--- src/rtl/ram_bist_pkg.sv ---
// Shared types and helpers for the ram BIST initiator: FSM states, LFSR taps
// and the address-derived fill pattern.
package ram_bist_pkg;

  typedef enum logic [2:0] {
    IDLE,
    FILL,
    VERIFY,
    RAND,
    DONE
  } state_t;

  // x^16 + x^14 + x^13 + x^11 + 1, taps on state bits 15, 13, 12, 10
  localparam logic [15:0] LFSR_TAPS = 16'hB400;

  // Fill pattern before truncation to the data width: 2*a
  function automatic logic [31:0] pattern(input logic [31:0] a);
    return a << 1;
  endfunction

endpackage

--- src/rtl/ram_bist_lfsr.sv ---
// 16-bit Fibonacci LFSR used to generate random read addresses; reloads its
// seed on load and steps once per enabled cycle.
module ram_bist_lfsr
  import ram_bist_pkg::*;
#(
  parameter logic [15:0] SEED = 16'd35
) (
  input  logic        clk,
  input  logic        rst,
  input  logic        load,
  input  logic        en,
  output logic [15:0] state
);

  logic fb;

  assign fb = ^(state & LFSR_TAPS);

  always_ff @(posedge clk or posedge rst) begin
    if (rst) begin
      state <= SEED;
    end else if (load) begin
      state <= SEED;
    end else if (en) begin
      state <= {state[14:0], fb};
    end
  end

endmodule

--- src/rtl/ram_bist.sv ---
// Fill/readback BIST initiator for a single-port ram: writes P(a) everywhere,
// reads it back sequentially and at LFSR addresses, and records mismatches.
module ram_bist
  import ram_bist_pkg::*;
#(
  parameter int          ADDR_W   = 10,
  parameter int          DATA_W   = 8,
  parameter int          READ_LAT = 1,
  parameter int          NUM_RAND = 20,
  parameter logic [15:0] SEED     = 16'd35
) (
  input  logic              clk,
  input  logic              reset,
  input  logic              start,
  output logic [ADDR_W-1:0] ram_address,
  output logic [DATA_W-1:0] ram_data_in,
  input  logic [DATA_W-1:0] ram_data_out,
  output logic              ram_write,
  output logic              ram_select,
  output logic              busy,
  output logic              done,
  output logic              pass,
  output logic [15:0]       err_count,
  output logic [ADDR_W-1:0] first_err_addr,
  output logic [DATA_W-1:0] first_err_data
);

  localparam logic [ADDR_W-1:0] LAST_ADDR  = '1;
  localparam logic [2:0]        LAST_DRAIN = 3'(READ_LAT - 1);
  localparam logic [31:0]       LAST_RAND  = 32'(NUM_RAND - 1);

  function automatic logic [DATA_W-1:0] pat(input logic [ADDR_W-1:0] a);
    return DATA_W'(pattern(32'(a)));
  endfunction

  function automatic logic [15:0] sat_inc(input logic [15:0] v);
    return (v == 16'hFFFF) ? v : v + 16'd1;
  endfunction

  state_t            state_q, state_d;
  logic [ADDR_W-1:0] cnt_q, cnt_d;
  logic [31:0]       rcnt_q, rcnt_d;
  logic              drain_q, drain_d;
  logic [2:0]        dcnt_q, dcnt_d;
  logic              start_acc;
  logic              issue;
  logic [ADDR_W-1:0] rd_addr;
  logic [15:0]       lfsr_state;
  logic              lfsr_unused;
  logic              mism;

  logic              vld_p  [READ_LAT];
  logic [ADDR_W-1:0] addr_p [READ_LAT];
  logic [DATA_W-1:0] exp_p  [READ_LAT];

  ram_bist_lfsr #(
    .SEED (SEED)
  ) u_lfsr (
    .clk   (clk),
    .rst   (reset),
    .load  (start_acc),
    .en    (issue && (state_q == RAND)),
    .state (lfsr_state)
  );

  assign lfsr_unused = ^lfsr_state[15:ADDR_W];

  always_ff @(posedge clk or posedge reset) begin
    if (reset) begin
      state_q <= IDLE;
      cnt_q   <= '0;
      rcnt_q  <= '0;
      drain_q <= 1'b0;
      dcnt_q  <= '0;
    end else begin
      state_q <= state_d;
      cnt_q   <= cnt_d;
      rcnt_q  <= rcnt_d;
      drain_q <= drain_d;
      dcnt_q  <= dcnt_d;
    end
  end

  // Each read phase issues its reads, then idles READ_LAT cycles so every
  // outstanding compare lands before the phase hands over.
  always_comb begin
    state_d   = state_q;
    cnt_d     = cnt_q;
    rcnt_d    = rcnt_q;
    drain_d   = drain_q;
    dcnt_d    = dcnt_q;
    start_acc = 1'b0;
    case (state_q)
      IDLE, DONE: begin
        if (start) begin
          start_acc = 1'b1;
          state_d   = FILL;
          cnt_d     = '0;
        end
      end
      FILL: begin
        cnt_d = cnt_q + ADDR_W'(1);
        if (cnt_q == LAST_ADDR) state_d = VERIFY;
      end
      VERIFY: begin
        if (!drain_q) begin
          cnt_d = cnt_q + ADDR_W'(1);
          if (cnt_q == LAST_ADDR) begin
            drain_d = 1'b1;
            dcnt_d  = '0;
          end
        end else if (dcnt_q == LAST_DRAIN) begin
          drain_d = 1'b0;
          rcnt_d  = '0;
          state_d = (NUM_RAND == 0) ? DONE : RAND;
        end else begin
          dcnt_d = dcnt_q + 3'd1;
        end
      end
      RAND: begin
        if (!drain_q) begin
          rcnt_d = rcnt_q + 32'd1;
          if (rcnt_q == LAST_RAND) begin
            drain_d = 1'b1;
            dcnt_d  = '0;
          end
        end else if (dcnt_q == LAST_DRAIN) begin
          drain_d = 1'b0;
          state_d = DONE;
        end else begin
          dcnt_d = dcnt_q + 3'd1;
        end
      end
      default: state_d = IDLE;
    endcase
  end

  always_comb begin
    issue       = ((state_q == VERIFY) || (state_q == RAND)) && !drain_q;
    rd_addr     = (state_q == VERIFY) ? cnt_q : lfsr_state[ADDR_W-1:0];
    ram_select  = (state_q == FILL) || issue;
    ram_write   = (state_q == FILL);
    ram_address = '0;
    ram_data_in = '0;
    if (state_q == FILL) begin
      ram_address = cnt_q;
      ram_data_in = pat(cnt_q);
    end else if (issue) begin
      ram_address = rd_addr;
    end
    busy = (state_q == FILL) || (state_q == VERIFY) || (state_q == RAND);
    done = (state_q == DONE);
    pass = done && (err_count == '0);
  end

  // Issue -> compare: address and expected data travel READ_LAT stages with
  // the read so they line up with ram_data_out.
  always_ff @(posedge clk or posedge reset) begin
    if (reset) begin
      for (int i = 0; i < READ_LAT; i++) vld_p[i] <= 1'b0;
    end else begin
      vld_p[0] <= issue;
      for (int i = 1; i < READ_LAT; i++) vld_p[i] <= vld_p[i-1];
    end
  end

  always_ff @(posedge clk) begin
    addr_p[0] <= rd_addr;
    exp_p[0]  <= pat(rd_addr);
    for (int i = 1; i < READ_LAT; i++) begin
      addr_p[i] <= addr_p[i-1];
      exp_p[i]  <= exp_p[i-1];
    end
  end

  // Compare stage: a zero count marks the first mismatch of the run.
  assign mism = vld_p[READ_LAT-1] && (ram_data_out != exp_p[READ_LAT-1]);

  always_ff @(posedge clk or posedge reset) begin
    if (reset) begin
      err_count      <= '0;
      first_err_addr <= '0;
      first_err_data <= '0;
    end else if (start_acc) begin
      err_count      <= '0;
      first_err_addr <= '0;
      first_err_data <= '0;
    end else if (mism) begin
      err_count <= sat_inc(err_count);
      if (err_count == '0) begin
        first_err_addr <= addr_p[READ_LAT-1];
        first_err_data <= ram_data_out;
      end
    end
  end

endmodule

--- config.mk ---
export PLATFORM = asap7
export DESIGN_NAME = ram_bist
export DESIGN_NICKNAME = d
export VERILOG_FILES = /design/src/rtl/ram_bist_pkg.sv /design/src/rtl/ram_bist_lfsr.sv /design/src/rtl/ram_bist.sv
export SDC_FILE = /design/constraint.sdc
export NUM_CORES = 1
export LEC_CHECK = 0
export ABC_AREA = 1
export BUFFER_PORTS_ARGS = -buffer_cell BUFx2_ASAP7_75t_R
export CORE_UTILIZATION = 40
export CORNER = WC
export DETAILED_ROUTE_END_ITERATION = 6
export GPL_TIMING_DRIVEN = 0
export PLACE_DENSITY_LB_ADDON = 0.2
export REMOVE_ABC_BUFFERS = 1
export SKIP_LAST_GASP = 1
export SLEW_MARGIN = 30
export SYNTH_ARGS = -nofsm -noshare
export SYNTH_HDL_FRONTEND = slang
export SYNTH_SLANG_ARGS = --single-unit
--- constraint.sdc ---
# times in ps, capacitances in fF
create_clock -name clk -period 805 [get_ports clk]
set_input_delay 120.75 -clock clk [delete_from_list [all_inputs] [get_ports clk]]
set_output_delay 120.75 -clock clk [all_outputs]
set_load 5 [all_outputs]
==> results of run 1 <==
critical path, cell delays in order, from the launching register on:
cell	delay, ps
DFFASRHQNx1	140
INVx1	48
OR3x1	118
INVx1	65
AO32x1	64
BUFx2	44
power by group:
group          switching, uW  internal (uW)  total, uW
logic                   28.1           15.8       45.0
registers               5.95           91.2       97.4
clock network           50.8           22.2       73.1
cells by family after synthesis:
group,count (synthesis)
AOI/OAI and AO/OA,155
and+or+nand+nor,360
DFF,110
xor gates and xnor gates,16
buffers and inverters,139
other,2
sequential cells by signal, indices dropped and copies added, names as in the netlist, 3 cells and up:
| signal | flops |
|---|---|
| rcnt_q | 32 |
| err_count | 16 |
| u_lfsr.state | 16 |
| addr_p | 10 |
| cnt_q | 10 |
| first_err_addr | 10 |
| first_err_data | 8 |
| dcnt_q | 3 |
| state_q | 3 |
layout make-up:
cell class / count / area (um2)
Sequential cell: 110 / 40.8
Tap cell: 118 / 3.44
Timing Repair Buffer: 90 / 8.22
Clock inverter: 7 / 2.08
Tie cell: 101 / 4.42
Multi-Input combinational cell: 531 / 54.7
Clock buffer: 9 / 0.919
Fill cell: 1366 / 135
Inverter: 115 / 5.29
final timing paths:
path                                   startpoint                             to  depth (start not counted)
min                                         reset         rcnt_q[24]$_DFFE_PP0P_                          2
min reg2reg                  addr_p[0][8]$_DFF_P_  first_err_addr[8]$_DFFE_PP0P_                          1
min in group clk                  ram_data_out[7]  first_err_data[7]$_DFFE_PP0P_                          3
max                        state_q[1]$_DFFE_PP0P_                 ram_address[7]                          5
max in group asynchronous                   reset    u_lfsr.state[1]$_DFFE_PP1P_                          5
max reg2reg                state_q[0]$_DFFE_PP0P_         rcnt_q[23]$_DFFE_PP0P_                          9
synthesized netlist by cell type (all sizes together) (3+ instances only):
master	instances	area [um2]
NOR3	10	1.87
OA21	11	1.12
NAND2	132	12.0
BUF	24	2.07
NAND3	26	4.43
AOI21	24	2.80
XOR2	16	2.57
DFFASRHQN	100	37.9
AND3	32	2.80
NOR2	109	9.59
DFFHQN	10	2.92
INV	115	5.23
AO21	45	3.94
OR2	4	0.350
AND2	18	1.57
OAI21	66	7.70
OR3	18	1.57
AND4	8	0.816
AO32	3	0.350
metal layers:
layer	routed length, um	vias to the layer above	GRT usage (%)
M7	0	-	0
M6	0	0	0
M5	40	0	1.64
M4	112	43	1.29
M3	940	234	14.9
M2	827	3919	17.8
M1	-	2732	-
through the flow:
| stage | util, % | hold slack (ps) |
|---|---|---|
| 6_report | 47.1 | 22.4 |
| 3_3_place_gp | 44.6 | 67.4 |
| 2_1_floorplan | - | 67.3 |
| 4_1_cts | 47.1 | 20.6 |
| 3_5_place_dp | 45.9 | 68.5 |
| 5_1_grt | 47.1 | 16.4 |
==> flow_metrics.tcl, run 1 <==
set metrics [dict create \
    min_path_type "primary input to async pin" \
    vias_per_cell 6.41 \
    synth-seq-cells 110 \
    cellPowerDensity_nw_per_um2 1800 \
    final_cell_area_um2 120 \
    cts.path.max_buffers 2 \
    rsz0062_at_grt "no" \
    final_cell_mix "NAND2x1, NOR2x1, INVx1, DFFASRHQNx1, TIEHIx1" \
    routedWlPerCell_um 1.78 \
    worstMarginPinSlew_ps 212 \
    setup_ws_ps 102 \
    cp_max_fo 11 \
    power.leakage_uw 1.40 \
    dpl_worst_slack_ps 116 \
    nNetsFinal 969 \
    routed_wl_um 1920 \
    cts_resized 0 \
    crit_type "flip-flop to output pin" \
    rrSetupSlack_ps 111 \
    die_area_um2 325 \
    clk_latency_ps 104 \
    vdd_drop_max_uv 1280 \
    num_antenna_cells 0 \
    cts-root-buf "BUFx4" \
    yosys.area_share.simple_pct 34.3 \
    grt_pass1_wl_um 3130 \
    row_count 59 \
    fin_crit_ps 703 \
    final_cells 1081 \
    start_util_pct 40.4 \
    grt_use_total_pct 7.30 \
    arrival_ps 582 \
    synthCells 782 \
    drive_gt1_share_pct 18.5 \
    power_uw 215 \
    port_buffers 66 \
    first_global_vias 6573 \
    final_max_slew_viol_count 0 \
    die_x_um 18.0 \
    finalSetupViolCount 0 \
    async_flop_share_pct 90.9 \
    place_inst 1065 \
    ant_nets 0 \
    startpoint_type "flip-flop" \
    synthDistinctLibCells 36 \
    mappedNetlistArea_um2 103 \
    finalCritPeriodShare_pct 87.3 \
    postCtsSetupBuffers 0 \
    place_congestion 0.535 \
    pin_count 68 \
    synth-compound-area-share_pct 16.4 \
    cp.required_ps 684 \
    cts_hold_buffers 0 \
    yosysWarnings 1 \
    clk_pin_slew_ps 54 \
    grt_overflow_total 0 \
    drc 0 \
    ys.flop_type "DFFASRHQNx1" \
    die_h_um 18.0 \
    max_freq_mhz 1420 \
    fin_worst_skew_ps 9.42 \
    ys_seq_area_share_pct 39.7 \
    dpl.hpwl_um 1500 \
    cts-buffers-inserted 9 \
    tritoncts "done" \
    grt_max_degree 26 \
    hold_violations 0 \
    dr_total_vias 6928 \
    slew_headroom_pct 33.8 \
    htreeDepth 3 \
    post_dp_cell_area_um2 117 \
    drt-initial-drc-count 81 \
    core-area_um2 255 \
    synth.avg_cell_area_um2 0.132 \
    synth_comb_area_leader "simple AND/OR/NAND/NOR gates" \
    setup.worst_path.end_class "output pin" \
    synth_fa_ha_area_share_pct 0 \
    maxCapViolCount 0 \
    cts_sinks 110 \
    final_common_cell "NAND2x1" \
    synth-xor-area-share_pct 2.49 \
    area_growth_pct 16.5 \
    status "completed" \
    finalSetupTns_ps 0 \
    firstDrtPassIters 4 \
]
Power figures use the tool's default switching activity.
==> run 2, diff against run 1 <==
--- a/config.mk
+++ b/config.mk
@@ -11,7 +11,7 @@
 export CORNER = WC
 export DETAILED_ROUTE_END_ITERATION = 6
 export GPL_TIMING_DRIVEN = 0
-export PLACE_DENSITY_LB_ADDON = 0.2
+export PLACE_DENSITY = 0.66
 export REMOVE_ABC_BUFFERS = 1
 export SKIP_LAST_GASP = 1
 export SLEW_MARGIN = 30
==> flow_metrics.tcl, run 2 (synthesis gave the netlist of run 1 again) <==
set metrics [dict create \
    setup.worst_path.end_class "output pin" \
    first_global_vias 6285 \
    clkPwrFrac_pct 35.4 \
    port_buffers 66 \
    final_cell_area_um2 119 \
    cts_resized 0 \
    finalSetupViolCount 0 \
    fillers 1359 \
    row_count 59 \
    m3_usage_pct 14.8 \
    final_cell_mix "NAND2x1, NOR2x1, INVx1, DFFASRHQNx1, TIEHIx1" \
    min_path_type "primary input to async pin" \
    final_cells 1082 \
    tritoncts "done" \
    p_comb_share_pct 20.4 \
    core-area_um2 255 \
    use_m4_pct 1.95 \
    p_seq_share_pct 44.2 \
    grt_max_degree 29 \
    switching_share_pct 36.8 \
    top_regs "rcnt_q (32), err_count (16), u_lfsr.state (16)" \
    cts_sinks 110 \
    slowest_stage "DFFASRHQNx1" \
    pin_count 68 \
    worstMarginPinSlew_ps 205 \
    grt_pass1_wl_um 3090 \
    firstDrtPassIters 4 \
    die_h_um 18.0 \
    dpl_worst_slack_ps 122 \
    vdd_drop_max_uv 1650 \
    cp_cell_sequence "INVx1 > OR3x1 > INVx1 > AO32x1 > BUFx2" \
    clk_pin_slew_ps 51 \
    cts_hold_buffers 0 \
    status "completed" \
    ant_nets 0 \
    slew_headroom_pct 36.1 \
    grt_use_total_pct 7.22 \
    fin_worst_skew_ps 10.7 \
    final_common_cell "NAND2x1" \
    drt-initial-drc-count 60 \
    max_freq_mhz 1410 \
    grt_overflow_total 0 \
    die_x_um 18.0 \
    place_inst 1066 \
    htreeDepth 3 \
    dpl.hpwl_um 1490 \
    critPathTopFamily "buffers and inverters" \
    die_area_um2 325 \
    postCtsSetupBuffers 0 \
    fin_crit_ps 710 \
    cellPowerDensity_nw_per_um2 1840 \
    hold_violations 0 \
    largest_register_ffs 32 \
    rsz0062_at_grt "no" \
    final_max_slew_viol_count 0 \
    cts-buffers-inserted 9 \
    num_antenna_cells 0 \
    setup_ws_ps 94.9 \
    drive_gt1_share_pct 18.6 \
    whs_ps 22.4 \
    cp_max_fo 11 \
    routed_wl_um 1880 \
    cp.required_ps 684 \
    power.leakage_uw 1.41 \
    routedWlPerCell_um 1.73 \
    place_congestion 0.567 \
    top_usage_layer "M2" \
    start_util_pct 40.4 \
    max_stage_delay_ps 139 \
    crit_type "flip-flop to output pin" \
    startpoint_type "flip-flop" \
    finalCritPeriodShare_pct 88.2 \
    critPathBufInv 3 \
    finalSetupTns_ps 0 \
    vias_per_cell 6.39 \
    clk_latency_ps 105 \
    area_growth_pct 16.0 \
    cts.path.max_buffers 2 \
    intPower_uw 138 \
    maxCapViolCount 0 \
    cp_common_cell "INVx1" \
    post_dp_cell_area_um2 117 \
    power.switching_uw 81.1 \
    dr_total_vias 6913 \
    drc 0 \
    use_m2_pct 17.3 \
    cts-root-buf "BUFx4" \
    max_flop_register "rcnt_q" \
    arrival_ps 589 \
    nNetsFinal 970 \
]
==> run 2: cell count changes in the layout (fill, tap and decap cells not counted) <==
cell / change
BUFx4f: -4
BUFx24: +1
BUFx16f: +1
BUFx2: +1
BUFx12f: -2
BUFx12: +1
INVx6: +1
CKINVDCx8: -1
BUFx3: +4
CKINVDCx5p33: -3
BUFx6f: +1
INVx5: +1
==> run 2: power groups by stage <==
stage / clock [uW] / combinational [uW] / sequential [uW]
floorplan: 0 / 35.8 / 99.9
global placement: 0 / 43.5 / 101
detailed placement: 0 / 45.4 / 100
CTS: 79.3 / 45.4 / 97.4
global route: 82.9 / 47.4 / 97.8
finish: 77.9 / 45.0 / 97.4
==> run 2: metrics by stage <==
stage	utilization, %	power [uW]
after floorplan	-	136
after global placement	44.6	144
after detailed placement	45.9	146
after CTS	46.9	222
after global routing	46.9	228
final	46.9	220
==> run 2: metal layers <==
metal	wire, um	up-vias
M1	-	2734
M2	766	3877
M3	945	267
M4	136	35
M5	27	0
M6	0	0
M7	0	-
==> run 2: worst register-to-register path, stage by stage, from the launching register on <==
cell,delay (ps)
DFFASRHQNx1,143
INVx3,44
NOR3x2,75
NAND2x2,120
NAND2x2,106
NAND2x2,65
INVx1,38
NAND2x1,32
AND3x1,43
==> run 2: area by class of cell <==
| cell class | instances | area, um2 | area share (%) |
|---|---|---|---|
| timing repair buffer | 91 | 8.28 | 6.93 |
| inverter | 115 | 5.29 | 4.43 |
| multi-input combinational | 531 | 54.7 | 45.8 |
| tap | 118 | 3.44 | 2.88 |
| clock inverter | 5 | 1.02 | 0.855 |
| clock buffer | 11 | 1.43 | 1.20 |
| sequential | 110 | 40.8 | 34.2 |
| tie | 101 | 4.42 | 3.70 |
==> run 2: final timing paths <==
check / to / from / depth (start not counted) / slack (ps)
hold reg to reg: first_err_addr[7]$_DFFE_PP0P_ / addr_p[0][7]$_DFF_P_ / 1 / 56
setup reg to reg: rcnt_q[5]$_DFFE_PP0P_ / state_q[0]$_DFFE_PP0P_ / 8 / 113
setup / recovery: ram_address[9] / state_q[1]$_DFFE_PP0P_ / 5 / 95
min in group clk: first_err_data[1]$_DFFE_PP0P_ / ram_data_out[1] / 3 / 36
max in group asynchronous: u_lfsr.state[5]$_DFFE_PP1P_ / reset / 5 / 593
hold / removal: rcnt_q[25]$_DFFE_PP0P_ / reset / 2 / 22
==> run 3, diff against run 2 <==
--- a/config.mk
+++ b/config.mk
@@ -17,4 +17,6 @@
 export SLEW_MARGIN = 30
 export SYNTH_ARGS = -nofsm -noshare
 export SYNTH_HDL_FRONTEND = slang
+export SYNTH_HIERARCHICAL = 1
+export SYNTH_MINIMUM_KEEP_SIZE = 0
 export SYNTH_SLANG_ARGS = --single-unit
==> constraint.sdc (replaced) <==
# times in ps, capacitances in fF
create_clock -name clk -period 860 [get_ports clk]
set_input_delay 129 -clock clk [delete_from_list [all_inputs] [get_ports clk]]
set_output_delay 129 -clock clk [all_outputs]
set_load 5 [all_outputs]
==> flow_metrics.tcl, run 3 <==
set metrics [dict create \
    synthCells 833 \
    routed_wl_um 1910 \
    max_flop_register "rcnt_q" \
    dr_total_vias 7051 \
    cts_resized 0 \
    die_h_um 18.4 \
    setup.worst_path.end_class "output pin" \
    vdd_drop_max_uv 3620 \
    port_buffers 66 \
    finalSetupViolCount 0 \
    slew_headroom_pct 44.2 \
    ant_nets 0 \
    final_cell_mix "NAND2x1, INVx1, NOR2x1, DFFASRHQNx1, TIEHIx1" \
    dpl.hpwl_um 1490 \
    drt-initial-drc-count 103 \
    reg2regPathDepth 12 \
    maxCapViolCount 0 \
    top_usage_layer "M2" \
    status "completed" \
    die_area_um2 338 \
    mappedNetlistArea_um2 107 \
    start_util_pct 40.6 \
    use_m2_pct 16.5 \
    nNetsFinal 1009 \
    area_growth_pct 14.0 \
    first_global_vias 6531 \
    yosysWarnings 33 \
    grt_pass1_wl_um 3160 \
    cts_sinks 110 \
    cts-root-buf "BUFx4" \
    finalCritPeriodShare_pct 83.9 \
    rsz0062_at_grt "no" \
    fin_util_pct 46.2 \
    tritoncts "done" \
    final_common_cell "NAND2x1" \
    cts_hold_buffers 0 \
    cp_max_fo 22 \
    crit_type "flip-flop to output pin" \
    synth.avg_cell_area_um2 0.129 \
    largest_register_ffs 32 \
    cts-buffers-inserted 9 \
    hold_violations 0 \
    max_freq_mhz 1390 \
    drc 0 \
    startpoint_type "flip-flop" \
    whs_ps 38.8 \
    finalSetupTns_ps 0 \
    vias_per_cell 6.28 \
    pin_count 68 \
    use_m4_pct 1.58 \
    htreeDepth 3 \
    min_path_type "primary input to async pin" \
    top_regs "rcnt_q (32), err_count (16), u_lfsr/state (16)" \
    grt_max_degree 28 \
    power_uw 445 \
    row_count 60 \
    clk_latency_ps 106 \
    postCtsSetupBuffers 0 \
    core-area_um2 265 \
    worstMarginPinSlew_ps 179 \
    fin_worst_skew_ps 10.6 \
    power.leakage_uw 1.33 \
    firstDrtPassIters 3 \
    grt_overflow_total 0 \
    routedWlPerCell_um 1.70 \
    m3_usage_pct 14.7 \
    final_max_slew_viol_count 0 \
    cts.path.max_buffers 2 \
    num_antenna_cells 0 \
    cp.required_ps 731 \
    cellPowerDensity_nw_per_um2 3630 \
    fin_crit_ps 722 \
    arrival_ps 593 \
    grt_use_total_pct 6.98 \
    die_x_um 18.4 \
    drive_gt1_share_pct 23.1 \
    clk_pin_slew_ps 56 \
    place_congestion 0.557 \
]
run 3: where the power goes:
part / internal, uW / switching, uW / leakage, uW
registers: 121 / 17.8 / 0.219
clock network: 24.4 / 46.6 / 0.0346
logic: 84.7 / 149 / 1.08
run 3: layer usage:
| metal | routed length [um] | share of wire, % |
|---|---|---|
| M2 | 790 | 41 |
| M3 | 986 | 52 |
| M4 | 107 | 5.6 |
| M5 | 29 | 1.5 |
| M6 | 0 | 0 |
| M7 | 0 | 0 |
run 3: worst max-delay path, cell delays in order (launching register included):
cell and delay [ps]:
DFFASRHQNx1 129, INVx2 41, NOR2x2 44, NAND2x2 97, NOR2x1 38, AO21x1 45, AO32x1 49, BUFx2 45
run 3: per-stage QoR:
stage,worst slack (ps),instances,area [um2]
finish,138,1123,122
global placement,155,1090,117
CTS,136,1123,122
detailed placement,176,1107,120
floorplan,261,904,109
global route,112,1123,122
run 3: path summary, 6_finish.rpt:
check                                                  start  slack [ps]                       endpoint
worst max-delay path                  state_q[2]$_DFFE_PP0P_         138                 ram_address[8]
worst min-delay path                                   reset          39      err_count[10]$_DFFE_PP0P_
worst max register to register        state_q[0]$_DFFE_PP0P_         179  first_err_addr[9]$_DFFE_PP0P_
worst min register to register  u_lfsr/state[11]$_DFFE_PP0P_          81   u_lfsr/state[11]$_DFFE_PP0P_
max in group asynchronous                              reset         679          dcnt_q[1]$_DFFE_PP0P_
min in group clk                             ram_data_out[7]          47  first_err_data[7]$_DFFE_PP0P_
run 3: final cells by class:
cell class,instances,area [um2]
Clock buffer,10,1.12
Clock inverter,6,1.56
Fill cell,1405,143
Inverter,127,5.82
Multi-Input combinational cell,566,58.1
Sequential cell,110,40.8
Tap cell,120,3.50
Tie cell,101,4.42
Timing Repair Buffer,83,7.12
